$ cat src/rtl/multdiv_sequencer.sv
// multdiv_sequencer: stalls decode around a mul/div, pulses the multdiv unit and writes its result back.
//
// Ports:
//   clock_i, reset_ni      rising-edge clock, asynchronous active-low reset
//   issue_valid_i          decode stage holds a valid instruction
//   opcode_i, alu_op_i     instruction opcode and R-type ALU op (00110 mul, 00111 div)
//   rd_i                   destination register
//   kill_i                 flush of the in-flight operation
//   md_result_i            multdiv result
//   md_exception_i         multdiv exception, valid with md_ready_i
//   md_ready_i             multdiv result valid
//   ctrl_mult_o/ctrl_div_o one-cycle start pulses
//   stall_o                freeze PC and decode
//   wb_en_o/wb_addr_o/wb_data_o  single-cycle register write-back
//
// Optional: define MULTDIV_TIMEOUT_EN to force an exception write-back after
// TIMEOUT_CYCLES BUSY cycles without md_ready_i.
module multdiv_sequencer #(
    parameter int DATA_W         = 32,
    parameter int REG_W          = 5,
    parameter int TIMEOUT_CYCLES = 40
) (
    input  logic              clock_i,
    input  logic              reset_ni,
    input  logic              issue_valid_i,
    input  logic [4:0]        opcode_i,
    input  logic [4:0]        alu_op_i,
    input  logic [REG_W-1:0]  rd_i,
    input  logic              kill_i,
    input  logic [DATA_W-1:0] md_result_i,
    input  logic              md_exception_i,
    input  logic              md_ready_i,
    output logic              ctrl_mult_o,
    output logic              ctrl_div_o,
    output logic              stall_o,
    output logic              wb_en_o,
    output logic [REG_W-1:0]  wb_addr_o,
    output logic [DATA_W-1:0] wb_data_o
);
    typedef enum logic [1:0] {IDLE, BUSY, WB} state_e;
    state_e              state_q, state_d;
    logic                is_div_q;
    logic [REG_W-1:0]    rd_q;
    logic                ctrl_mult_q, ctrl_div_q, wb_en_q;
    logic [REG_W-1:0]    wb_addr_q;
    logic [DATA_W-1:0]   wb_data_q;
    logic                detect, start, pulse, accept, timeout, finish, exc;

    assign detect = issue_valid_i && opcode_i == 5'b00000 && (alu_op_i == 5'b00110 || alu_op_i == 5'b00111);
    assign start  = state_q == IDLE && detect;
    // the start pulse marks the first BUSY cycle, in which md_ready is ignored
    assign pulse  = ctrl_mult_q | ctrl_div_q;
    assign accept = md_ready_i && !pulse;

`ifdef MULTDIV_TIMEOUT_EN
    localparam int CNT_W = $clog2(TIMEOUT_CYCLES + 1);
    logic [CNT_W-1:0] cnt_q;
    // cnt_q counts completed BUSY cycles, so the last allowed cycle sees TIMEOUT_CYCLES-1
    assign timeout = state_q == BUSY && !accept && cnt_q == CNT_W'(TIMEOUT_CYCLES - 1);
    always_ff @(posedge clock_i or negedge reset_ni) begin
        if (!reset_ni) cnt_q <= '0;
        else           cnt_q <= state_q == BUSY ? cnt_q + CNT_W'(1) : '0;
    end
`else
    // no timeout: BUSY waits for md_ready or kill (constant false)
    assign timeout = TIMEOUT_CYCLES < 0;
`endif

    assign finish = state_q == BUSY && !kill_i && (accept || timeout);
    assign exc    = timeout || md_exception_i;

    always_comb begin
        state_d = state_q == IDLE ? (detect ? BUSY : IDLE) :
                  state_q == BUSY ? (kill_i ? IDLE : finish ? WB : BUSY) : IDLE;
    end

    always_ff @(posedge clock_i or negedge reset_ni) begin
        if (!reset_ni) begin
            state_q     <= IDLE;
            is_div_q    <= 1'b0;
            rd_q        <= '0;
            ctrl_mult_q <= 1'b0;
            ctrl_div_q  <= 1'b0;
            wb_en_q     <= 1'b0;
            wb_addr_q   <= '0;
            wb_data_q   <= '0;
        end else begin
            state_q     <= state_d;
            ctrl_mult_q <= start && !alu_op_i[0];
            ctrl_div_q  <= start && alu_op_i[0];
            if (start) begin
                rd_q     <= rd_i;
                is_div_q <= alu_op_i[0];
            end
            // writes to r0 are dropped unless they carry an exception to r30
            wb_en_q <= finish && (exc || rd_q != '0);
            if (finish) begin
                wb_addr_q <= exc ? REG_W'(30) : rd_q;
                wb_data_q <= exc ? (is_div_q ? DATA_W'(5) : DATA_W'(4)) : md_result_i;
            end
        end
    end

    // stall is combinational in IDLE so the mul/div never leaves decode
    assign stall_o     = reset_ni && (state_q == BUSY || start);
    assign ctrl_mult_o = ctrl_mult_q;
    assign ctrl_div_o  = ctrl_div_q;
    assign wb_en_o     = wb_en_q;
    assign wb_addr_o   = wb_addr_q;
    assign wb_data_o   = wb_data_q;
endmodule

$ cat config.mk
export PLATFORM = asap7
export DESIGN_NAME = multdiv_sequencer
export DESIGN_NICKNAME = d
export VERILOG_FILES = /design/src/rtl/multdiv_sequencer.sv
export SDC_FILE = /design/constraint.sdc
export NUM_CORES = 1
export LEC_CHECK = 0
export ABC_AREA = 1
export ABC_CLOCK_PERIOD_IN_PS = 420
export BUFFER_PORTS_ARGS = -buffer_cell BUFx2_ASAP7_75t_R
export CAP_MARGIN = 25
export CORE_MARGIN = 1
export CORE_UTILIZATION = 37
export CORNER = BC
export CTS_CLUSTER_SIZE = 16
export DETAILED_ROUTE_END_ITERATION = 16
export PLACE_DENSITY_LB_ADDON = 0.12
export SLEW_MARGIN = 20
export SYNTH_ARGS = -nofsm -noshare
export SYNTH_HDL_FRONTEND = slang
export SYNTH_SLANG_ARGS = --single-unit
$ cat constraint.sdc
# times in ps, capacitances in fF
create_clock -name clock_i -period 420 [get_ports clock_i]
set_clock_uncertainty 10 [all_clocks]
set_input_delay 42 -clock clock_i [delete_from_list [all_inputs] [get_ports clock_i]]
set_output_delay 42 -clock clock_i [all_outputs]
set_load 2 [all_outputs]
==> Word level (Yosys, flattened, before mapping) <==
Cells that the tools add are included.
{ "word_totals": {"reg_bits": 48, "elab_cells": 39, "output_inout_bits": 41, "inputBits": 53, "mem_bits_rw": 0, "romBits": 0, "n_memories": 0, "latch_bits": 0} }
{ "classes": {"add_sub_neg": 0, "n_mux": 8, "n_reduce_logical": 19, "n_bitwise": 1, "magnitude_cmp": 0, "multipliers": 0, "n_shift": 0, "n_eq_ne": 3, "div": 0} }
{ "op_table": {"columns": ["operator", "n"], "rows": [
  ["2-to-1 mux 32 bit", 1],
  ["== test 5 x 3 -> 1 bit (second input constant)", 2],
  ["logical AND 1 bit", 10],
  ["2-to-1 mux 2 bit", 4],
  ["zero test 5 bit", 1],
  ["2-to-1 mux 5 bit", 1],
  ["nonzero test 5 bit", 1],
  ["zero test 1 bit", 3],
  ["logical OR 1 bit", 3],
  ["== test 2 x 1 -> 1 bit (second input constant)", 1],
  ["zero test 2 bit", 1],
  ["2-to-1 mux 1 bit", 2],
  ["OR 1 bit", 1]
]} }

==> Longest topological paths before layout <==
Gate-level depths: netlist (run 1).
{ "logic_depth": {"word_depth": 8, "depth_mapped": 8, "depth_no_buf": 6} }

==> Worst setup path before layout (run 1) <==
No wires, ideal clock.
{ "synth_timing": {"path_type": "register to output", "start": "register state_q[1]", "end": "output port stall_o", "required_time_ps": 368.0, "n_path_buf": 0, "stages_incl_launch_ff": 5, "slack_ps": 251.7, "arrival_time_ps": 116.3, "path_cell_list": "DFFASRHQNx1 NAND2x1 NOR2x1 NAND3x1 AOI21x1"} }
{ "synth_via": {"elab_chain_cells": 4, "word_cells_on_any_way": 5, "classes_between": "1 x eq/ne; 4 x reduce/logical"} }
{ "synth_rtl": {"columns": ["element", "line", "text"], "rows": [
  ["from (decl)", "41", "state_e state_q, state_d;"],
  ["from (signal assigned)", "88", "state_q <= state_d;"],
  ["zero test 2 bit", "50", "assign start = state_q == IDLE && detect;"],
  ["logical AND 1 bit", "50", null],
  ["logical OR 1 bit (*)", "105", "assign stall_o = reset_ni && (state_q == BUSY || start);"],
  ["logical AND 1 bit (*)", "105", null],
  ["to (decl)", "35", "output logic stall_o,"]
]} }
Mark *: on every way between the ends. The rest lies on a longest branch, timed or not.

==> Final worst setup path (run 1) <==
{ "layout_timing": {"start": "register state_q[1]", "end": "register wb_data_q[15], in the netlist wb_data_o[15]"} }
{ "layout_via": {"elab_chain_cells": 3} }
{ "layout_rtl": {"columns": ["element", "line", "text"], "rows": [
  ["== test 2 x 1 -> 1 bit", "69", "assign finish = state_q == BUSY && !kill_i && (accept || timeout);"],
  ["logical AND 1 bit (2 in a row)", "69", null],
  ["to (signal assigned)", "99", "wb_data_q <= exc ? (is_div_q ? DATA_W'(5) : DATA_W'(4)) : md_result_i;"],
  ["to (decl)", "46", "logic [DATA_W-1:0] wb_data_q;"]
]} }
No other way between the ends.
A chain may end at the register's enable or synchronous reset.

==> results of run 1 <==
==> stage by stage <==
step	std cells	utilization, %	area [sq um]	setup WS, ps
detailed placement	484	47.6	48.3	182
CTS	493	48.4	49.1	176
global route	513	49.8	50.5	165
global placement	484	47.6	48.3	184
floorplan	327	-	40.5	252
finish	513	49.8	50.5	173
==> cell families (layout without fill, tap and decap cells) <==
family                 Yosys count  in the layout  share of synthesized area, %
AND/OR/NAND/NOR                115            115                          28.4
buffers and inverters           70            182                          10.3
other                            1             48                         0.114
AO/OA/AOI/OAI                   46             46                          13.9
flip-flops                      48             48                          47.3
==> critical path, stage by stage (launching register included) <==
cell and delay [ps]:
DFFASRHQNx1 54, NAND2x2 18, NOR2x2 12, NAND2x2 56
BUFx3 50, NAND2x1 14, OAI21x1 8
==> per-layer routing <==
metal / part of all wire, % / track usage (%)
M2: 38 / 13.1
M3: 46 / 11.9
M4: 8.0 / 2.75
M5: 7.5 / 3.10
M6: 0 / 0
M7: 0 / 0
==> Yosys cell counts <==
cell type	count
INVx1	55
AND3x1	1
AND4x1	1
AND2x2	4
BUFx6f	4
BUFx12f	1
BUFx2	6
TIEHIx1	1
DFFASRHQNx1	48
OAI21x1	43
INVx2	3
NAND3x1	7
BUFx3	1
NOR2x2	2
NAND2x1	81
NAND2x2	4
NOR2x1	14
AO21x1	1
OR2x2	1
AOI21x1	2
==> state kept, by name, summed over array words and instances, names as in the netlist <==
signal and count:
ctrl_div_o 1, ctrl_mult_o 1, is_div_q 1, rd_q 5, state_q 2, wb_addr_o 5
wb_data_o 32, wb_en_o 1
==> layout make-up <==
| class | count | area share, % |
|---|---|---|
| sequential | 48 | 36.0 |
| multi-input combinational | 161 | 32.2 |
| timing repair buffer | 116 | 16.9 |
| inverter | 58 | 5.11 |
| tap | 74 | 4.27 |
| tie | 48 | 4.15 |
| clock buffer | 8 | 1.36 |
==> timing repair <==
item / 4_1_cts / 5_1_grt
setup buffers: 0 / 0
hold endpoints to repair: 1 / 20
hold buffers: 1 / 20
==> report_power, final <==
group / internal [W] / leakage [nW] / total [W] / switching (W)
Combinational: 0.0000233 / 19.1 / 0.0000560 / 0.0000327
Clock: 0.0000329 / 0.457 / 0.0000855 / 0.0000525
Sequential: 0.000103 / 4.84 / 0.000104 / 0.00000130
Total: 0.000159 / 24.4 / 0.000246 / 0.0000865
==> path summary, 6_finish.rpt <==
kind | endpoint | slack, ps | cells past startpoint
worst min register to register | rd_q[3]$_DFFE_PN0P_ | 38 | 3
min in group asynchronous | wb_data_o[10]$_DFFE_PN0P_ | 17 | 1
worst max-delay path | wb_data_o[15]$_DFFE_PN0P_ | 173 | 6
max in group asynchronous | wb_data_o[27]$_DFFE_PN0P_ | 345 | 1
worst min-delay path | wb_data_o[17]$_DFFE_PN0P_ | 3 | 3
worst max register to register | wb_data_o[15]$_DFFE_PN0P_ | 173 | 6
==> results.md, run 1 <==
- Status: finished clean
- Final ANT Viol Nets: 0
- Area of the multi-input gates: 16.3 sq um
- Crit Path Max Fanout: 30
- VDD IR max: 1.71 mV
- Routed WL: 734 um
- WL per Instance: 1.43 um
- Synth warnings: 1
- CP Class: reg2reg
- Sequential fraction of the synthesis area: 47.3%
- Leading area contributor after synthesis: DFFASRHQNx1
- H-tree levels: 2
- Top post-synthesis cells by area: DFFASRHQNx1 47%, NAND2x1 18%, OAI21x1 13%, INVx1 6.3%, NOR2x1 3.2%
- Final RePlAce weighted congestion: 0.524
- Crit path launch type: register
- Drc violations: 0
- Synth top area share: between 40% and 50%
- Clock root buffer: BUFx2
- TritonCTS clock tree: built
- M2 WL: 281 um
- Total gr overflow: 0
- Fin Setup TNS: 0 ps
- Avg Cell Area, Syn: between 0.1 and 0.15 sq um
- Area of the mapped netlist: 38.5 sq um
- Die span in y: approximately 12 um
- CP Launch Point: state_q[1]$_DFF_PN0_
- Clk Latency, worst-skew pair: 41 ps
- DR pass1 iterations: 3
- 1st-iter DRT viols: 11
- Nets: 491
- Critical R2R Launch: state_q[1]$_DFF_PN0_
- Via density: between 5 and 6
- Pwr/cell area: 4860 mW/mm^2
- Crit path DAT: 263 ps
- Tmin final: 247 ps
- # diodes: 0
- # setup viols final: 0
- CP required: about 440 ps
- DR vias: between 2000 and 3000
- Slew margin rel.: between 40% and 50%
- Register bit total from synthesis: 48
- Most frequent cells in the layout: 121 x BUFx2, 81 x NAND2x1, 55 x INVx1
- M4 WL: between 50 and 60 um
- # IOs: 94
- Vias in the first global route: 2709
- WL M3: 338 um
- Rows: 37
- Tot GR Track Use: 6.24%
- CTS clk-pin slew, worst paths: slightly above 30 ps
- Hold path start: md_result_i[17]
- Leak pwr: between 20 and 25 nW
- Clock sinks: 48
- Die width: 12.2 um
- Register Area: 18.2 sq um
- Netlist cell types: 20
- Placeable core area: just over 100 sq um
- FMAX: 4.05 GHz
- Largest net degree at the start of global routing: 50
- Unrepaired setup endpoints after global routing: no
- Syn Inst Count: 280
- DP HPWL: 547 um
- Min-Delay Path Class: in2reg
- Initial core utilization: 37.9%
- # fillers: 599
- Commonest non-fill, non-tap cell in the layout: BUFx2
- Hold WS: 2.65 ps
- Post_cts resized: 0
- Pwr Total: 0.000246 W
- Fin. Hold Viols: 0
- Area grow syn2layout: 31.4%
- Period utilisation layout: 58.7%
- Global-route wire length before repair: 1210 um
- PortBufs: 93
- Worst Max-Slew Pin Slew: 171 ps
- Die area: around 150 sq um
- Max cap viols: 0
- Final count of pins violating max slew: 0
- TritonCTS Buffers: 5
- Clk buf depth: 2
- Share of layout cells above drive strength 1: about a third
- CP Capture Type: register
(Power assumes the default switching activity.)
==> inputs of run 2 (changes only) <==
- ABC_CLOCK_PERIOD_IN_PS: 420 -> 205
- clock period: 420 -> 205 ps (I/O delays scaled with it)
==> run 2 against run 1 <==
First-iteration DRC count increased to 5.1 times the previous value. Sequential cell count did not move. Setup slack lost 170 ps. Count of clock-buffer cells in the layout down 1. Sequential share of layout area fell by 3.3 points. Hold slack worse by 2.5 ps. Critical path depth fell by 1. Clock power is 110% higher. Register-to-register slack got worse by 160 ps. Design area is 10% higher. Combinational power increased by 150%. Power up 120%. Largest cell class unchanged. Largest power group unchanged.
==> results.md, run 2 (synthesized netlist as in run 1, its figures left out) <==
- 1st-iter DRT viols: 56 (+45)
- Global-route wire length before repair: 1290 um (+7.0%)
- # diodes: 0 (unchanged)
- DP HPWL: 558 um (+2.0%)
- WL M3: 368 um (+8.9%)
- Rows: 37 (unchanged)
- Pwr Total: 0.000532 W (+120%)
- VDD IR max: 3.07 mV (+79%)
- DR pass1 iterations: 4 (+1)
- Final RePlAce weighted congestion: 0.508 (-2.9%)
- Initial core utilization: 37.9% (unchanged)
- Placeable core area: 101 sq um (unchanged)
- Final count of pins violating max slew: 0 (unchanged)
- Crit path DAT: 172 ps (-91 ps)
- Routed WL: 750 um (+2.2%)
- M2 WL: 278 um (-1.1%)
- Min-Delay Path Class: in2async
- Fin Setup TNS: 0 ps (unchanged)
- CP Buf/Inv Count: 1 (unchanged)
- Vias in the first global route: 3125 (+15%)
- TritonCTS Buffers: 5 (unchanged)
- Worst R2R End: wb_data_o[26]$_DFFE_PN0P_
- Total gr overflow: 0 (unchanged)
- Final core occ: 54.9% (+5.1 points)
- Max cap viols: 0 (unchanged)
- # setup viols final: 0 (unchanged)
- Clk buf depth: 2 (unchanged)
- Fin. Hold Viols: 0 (unchanged)
- Slowest stage delay, CP: 49 ps (-8 ps)
- PortBufs: 93 (unchanged)
- Top layer in use: M5
- Slew margin rel.: 63.2% (+17 points)
- TritonCTS clock tree: built
- CP Class: reg2out
- Die span in y: 12.2 um (unchanged)
- Clock sinks: 48 (unchanged)
- # IOs: 94 (unchanged)
- Commonest non-fill, non-tap cell in the layout: BUFx2
- Tot GR Track Use: 6.50% (+0.26 points)
- DP Cell Count: 490 (+1.2%)
- Max FFs per register: 32 (unchanged)
- Nets: 558 (+14%)
- Pwr/cell area: 9550 mW/mm^2 (+97%)
- Unrepaired setup endpoints after global routing: yes
- Clock root buffer: BUFx2
- CTS clk-pin slew, worst paths: 33 ps (+2 ps)
- Crit path launch type: register
- FMAX: 4.93 GHz
- Period utilisation layout: 98.9%
- Share of layout cells above drive strength 1: 40.5% (+9.1 points)
- Critical-path top delay cell: DFFASRHQNx1
- Area grow syn2layout: 44.8%
- Die width: 12.2 um (unchanged)
- Cell family with most CP delay: simple AND/OR/NAND/NOR gates
- M4 WL: 58 um (-1.7%)
- CP Capture Type: primary output
- Status: finished clean
- Final ANT Viol Nets: 0 (unchanged)
- Worst R2R Path Depth: 8 (+2)
- Post-route insts no fill: 580 (+13%)
- DR vias: 2999 (+12%)
- H-tree levels: 2 (unchanged)
- Register Area: 18.2 sq um (unchanged)
- Instance count on the critical path: 5 (-1)
- Crit Path Max Fanout: 3 (-90%)
- CP required: 175 ps (-262 ps)
- Largest net degree at the start of global routing: 49 (-2.0%)
- Drc violations: 0 (unchanged)
- Hold WS: 0.162 ps (-2.49 ps)
- Via density: 5.17 (-0.69%)
- Critical R2R Launch: state_q[0]$_DFF_PN0_
- Clk Latency, worst-skew pair: 42 ps (+2 ps)
- Worst-path cell chain: NAND2x1 -> NOR2x1 -> NAND3x1 -> AOI21x1 -> BUFx3
- Leak pwr: 28.3 nW (+16%)
- Worst Max-Slew Pin Slew: 118 ps (-53.6 ps)
- Reg2Reg Setup Slack: 11 ps (-162 ps)
- # fillers: 642 (+7.2%)
- WL per Instance: 1.29 um (-9.6%)
- Area of the multi-input gates: 16.3 sq um (unchanged)
- Die area: 149 sq um (unchanged)
- Tmin final: 203 ps
- Most frequent cells in the layout: 178 x BUFx2, 81 x NAND2x1, 55 x INVx1
## run 2: cell count changes in the layout (fill, tap and decap cells not counted), sizes merged
cell,delta
BUF,+66
INV,+1
## run 2: per-stage QoR
| stage | instance area [sq um] | setup slack (ps) |
|---|---|---|
| 2_1_floorplan | 40.5 | 44.1 |
| 3_3_place_gp | 49.0 | 24.9 |
| 3_5_place_dp | 49.0 | 22.8 |
| 4_1_cts | 55.7 | 0.321 |
| 5_1_grt | 55.7 | -8.02 |
| 6_report | 55.7 | 2.24 |
## run 2: worst min-delay path, cell delays in order
cell	delay (ps)
BUFx2	10
BUFx2	14
BUFx3	41
## run 2: power by group
part | switching, W | internal, W
clock network | 0.000114 | 0.0000648
logic | 0.0000730 | 0.0000670
registers | 0.00000265 | 0.000211
## run 2: timing repair
action	4_1_cts	5_1_grt
resized for setup	0	1
setup endpoints to repair	1	1
hold endpoints to repair	74	0
pin swaps	1	1
hold buffers	80	0
setup buffers	2	0
## run 2: worst max-delay path by stage
stage	from	end	slack, ps
CTS	state_q[1]$_DFF_PN0_	stall_o	0.3
finish	state_q[0]$_DFF_PN0_	stall_o	2
global route	state_q[0]$_DFF_PN0_	stall_o	-8
global placement	state_q[0]$_DFF_PN0_	wb_data_o[10]$_DFFE_PN0P_	25
detailed placement	state_q[1]$_DFF_PN0_	wb_data_o[10]$_DFFE_PN0P_	23
floorplan	state_q[1]$_DFF_PN0_	wb_data_o[6]$_DFFE_PN0P_	44
## run 2: routing by layer
metal | vias up | track usage [%]
M7 | - | 0
M5 | 0 | 2.52
M1 | 1226 | -
M3 | 137 | 13.5
M6 | 0 | 0
M4 | 56 | 2.38
M2 | 1580 | 13.4
## run 2: area by class of cell
cell class	instances	area share, %
Clock buffer	7	1.10
Clock inverter	1	0.157
Inverter	58	4.63
Multi-Input combinational cell	161	29.2
Sequential cell	48	32.7
Tap cell	74	3.88
Tie cell	48	3.77
Timing Repair Buffer	183	24.6
==> inputs of run 3 (changes only) <==
- RECOVER_POWER: default -> 100
==> run 3 against run 2 <==
Critical path type unchanged. Combinational power hardly changed. Highest routed layer unchanged. Critical path depth stayed put. Sequential share of layout area increased by 0.10 points. Hold slack better by 2.6 ps. Sequential cell count unchanged. Routed wire length is 0.13% higher. Die area is the same. Count of clock-buffer cells in the layout is the same. Clock power is essentially flat.
==> results.md, run 3 (synthesized netlist as in run 1, its figures left out) <==
- Switching share of power: 35.6% (-0.036 points)
- CTS clk-pin slew, worst paths: 30 ps (-3 ps)
- Final worst-path setup slack: 2.11 ps (-0.133 ps)
- CP Launch Point: state_q[0]$_DFF_PN0_
- Final ANT Viol Nets: 0 (unchanged)
- Critical R2R Launch: state_q[0]$_DFF_PN0_
- Die span in y: 12.2 um (unchanged)
- Unrepaired setup endpoints after global routing: yes
- Clk buf depth: 2 (unchanged)
- Final count of pins violating max slew: 0 (unchanged)
- Flop pwr share: 40.2% (about the same)
- Fin. Hold Viols: 0 (unchanged)
- Max cap viols: 0 (unchanged)
- Global-route wire length before repair: 1290 um (unchanged)
- Drc violations: 0 (unchanged)
- Nets: 558 (unchanged)
- Clock root buffer: BUFx2
- Die width: 12.2 um (unchanged)
- Worst R2R Path Depth: 8 (unchanged)
- TritonCTS Buffers: 5 (unchanged)
- Cell family with most CP delay: simple AND/OR/NAND/NOR gates
- P_sw: 0.000189 W (-0.21%)
- M2 Track Usage GR: 13.4% (unchanged)
- Largest net degree at the start of global routing: 49 (unchanged)
- Final instance area: 55.5 sq um (-0.31%)
- Hold path start: alu_op_i[1]
- Clk Latency, worst-skew pair: 42 ps (about the same)
- CP Capture Type: primary output
- Tot GR Track Use: 6.50% (unchanged)
- DR vias: 3003 (+0.13%)
- Initial core utilization: 37.9% (unchanged)
- # diodes: 0 (unchanged)
- Worst Hold End: is_div_q$_DFFE_PN0P_
- Share of layout cells above drive strength 1: 39.9% (-0.59 points)
- Fin Setup TNS: 0 ps (unchanged)
- Tmin final: 203 ps (+0.133 ps)
- # fillers: 644 (+0.31%)
- Worst-path cell chain: NAND2x1 -> NOR2x1 -> NAND3x1 -> AOI21x1 -> BUFx3
- Leak pwr: 28.1 nW (-0.68%)
- Worst Max-Slew Pin Slew: 163 ps (+45.5 ps)
- Post-DP Area: 49.0 sq um (unchanged)
- Area grow syn2layout: 44.3%
- Crit Path Max Fanout: 3 (unchanged)
- # setup viols final: 0 (unchanged)
- Reg2Reg Setup Slack: 3 ps (-8 ps)
- Pwr/cell area: 9570 mW/mm^2 (+0.20%)
- Hold depth: 6
- Post-route insts no fill: 580 (unchanged)
- Die area: 149 sq um (unchanged)
- Global routing's busiest layer: M3
- CP required: 175 ps (about the same)
- Total gr overflow: 0 (unchanged)
- DR pass1 iterations: 4 (unchanged)
- M3 GRT Util: 13.5% (unchanged)
- M4 usage: 2.38% (unchanged)
- FMAX: 4.93 GHz (about the same)
- Combinational Power Share: 26.2% (about the same)
- Final core occ: 54.7% (-0.17 points)
- Most frequent cells in the layout: 179 x BUFx2, 81 x NAND2x1, 56 x INVx1
- DP HPWL: 558 um (unchanged)
- Vias in the first global route: 3125 (unchanged)
- Routed WL: 751 um (+0.13%)
- Clock sinks: 48 (unchanged)
- Dpl ws: 22.8 ps (unchanged)
- 1st-iter DRT viols: 56 (unchanged)
- Period utilisation layout: 99.0% (about the same)
- CP Buf/Inv Count: 1 (unchanged)
- DP Cell Count: 490 (unchanged)
- P_int: 0.000342 W (about the same)
- H-tree levels: 2 (unchanged)
- CP Class: reg2out
- Worst R2R End: wb_data_o[18]$_DFFE_PN0P_
- Critical-path top delay cell: DFFASRHQNx1
- Clk network pwr share: 33.6% (about the same)
- Register Area: 18.2 sq um (unchanged)
- Slowest stage delay, CP: 49 ps (about the same)
- Min-Delay Path Class: in2reg
- VDD IR max: 3.06 mV (-0.17%)
- Status: finished clean
- Placeable core area: 101 sq um (unchanged)
- PortBufs: 93 (unchanged)
- Max FFs per register: 32 (unchanged)
- Slew margin rel.: 49.0% (-14 points)
- Commonest non-fill, non-tap cell in the layout: BUFx2
- Via density: 5.18 (+0.13%)
- Crit path launch type: register
- Rows: 37 (unchanged)
- Final RePlAce weighted congestion: 0.508 (unchanged)
- # IOs: 94 (unchanged)
- WL per Instance: 1.29 um (+0.13%)
- Area of the multi-input gates: 16.2 sq um (-0.72%)
- TritonCTS clock tree: built
- Crit path DAT: 172 ps (about the same)
## run 3: changes by cell type in the layout (fill, tap and decap cells not counted)
cell    before  now
NOR2x1      14   16
NOR2x2       2    0
BUFx2      178  179
BUFx3        8    7
BUFx4f       0    1
BUFx6f       3    2
INVx1       55   56
INVx2        3    2
## run 3: worst max-delay path by stage
stage               cells past startpoint                        end
global placement                        7  wb_data_o[10]$_DFFE_PN0P_
floorplan                               7   wb_data_o[6]$_DFFE_PN0P_
CTS                                     5                    stall_o
global route                            5                    stall_o
finish                                  5                    stall_o
detailed placement                      6  wb_data_o[10]$_DFFE_PN0P_
## run 3: stage by stage
step	power [W]	hold slack (ps)
floorplan	0.000282	-6.40
global placement	0.000327	25.3
global route	0.000553	1.30
detailed placement	0.000328	25.4
finish	0.000531	2.75
CTS	0.000536	2.32
## run 3: per-layer routing
layer | part of all wire, % | wire length [um] | vias up
M3 | 49 | 368 | 139
M2 | 37 | 279 | 1582
M6 | 0 | 0 | 0
M1 | - | - | 1226
M4 | 7.7 | 58 | 56
M7 | 0 | 0 | -
M5 | 5.7 | 43 | 0
## run 3: final cells by class
type                            count  area share (%)
Sequential cell                    48            32.8
Multi-Input combinational cell    161            29.1
Tap cell                           74            3.89
Tie cell                           48            3.78
Timing Repair Buffer              183            24.6
Clock inverter                      1           0.158
Clock buffer                        7            1.10
Inverter                           58            4.62
## run 3: what timing repair did
action                                  CTS  global route
pin swaps                                 1             1
hold buffers                             80             0
resized for setup                         0             1
endpoints found under the setup margin    1             1
setup buffers                             2             0
hold endpoints to repair                 74             0
## run 3: worst min-delay path, cell delays in order
cell and delay (ps):
BUFx2 11, NAND2x1 8, NOR2x1 8, NAND2x1 7, OAI21x1 9, NAND2x1 6
## run 3: power groups by stage
stage               Clock (W)  Combinational (W)  Sequential, W
floorplan                   0          0.0000617       0.000220
global placement            0           0.000107       0.000220
detailed placement          0           0.000107       0.000220
CTS                  0.000182           0.000141       0.000213
global route         0.000191           0.000148       0.000214
finish               0.000179           0.000139       0.000213
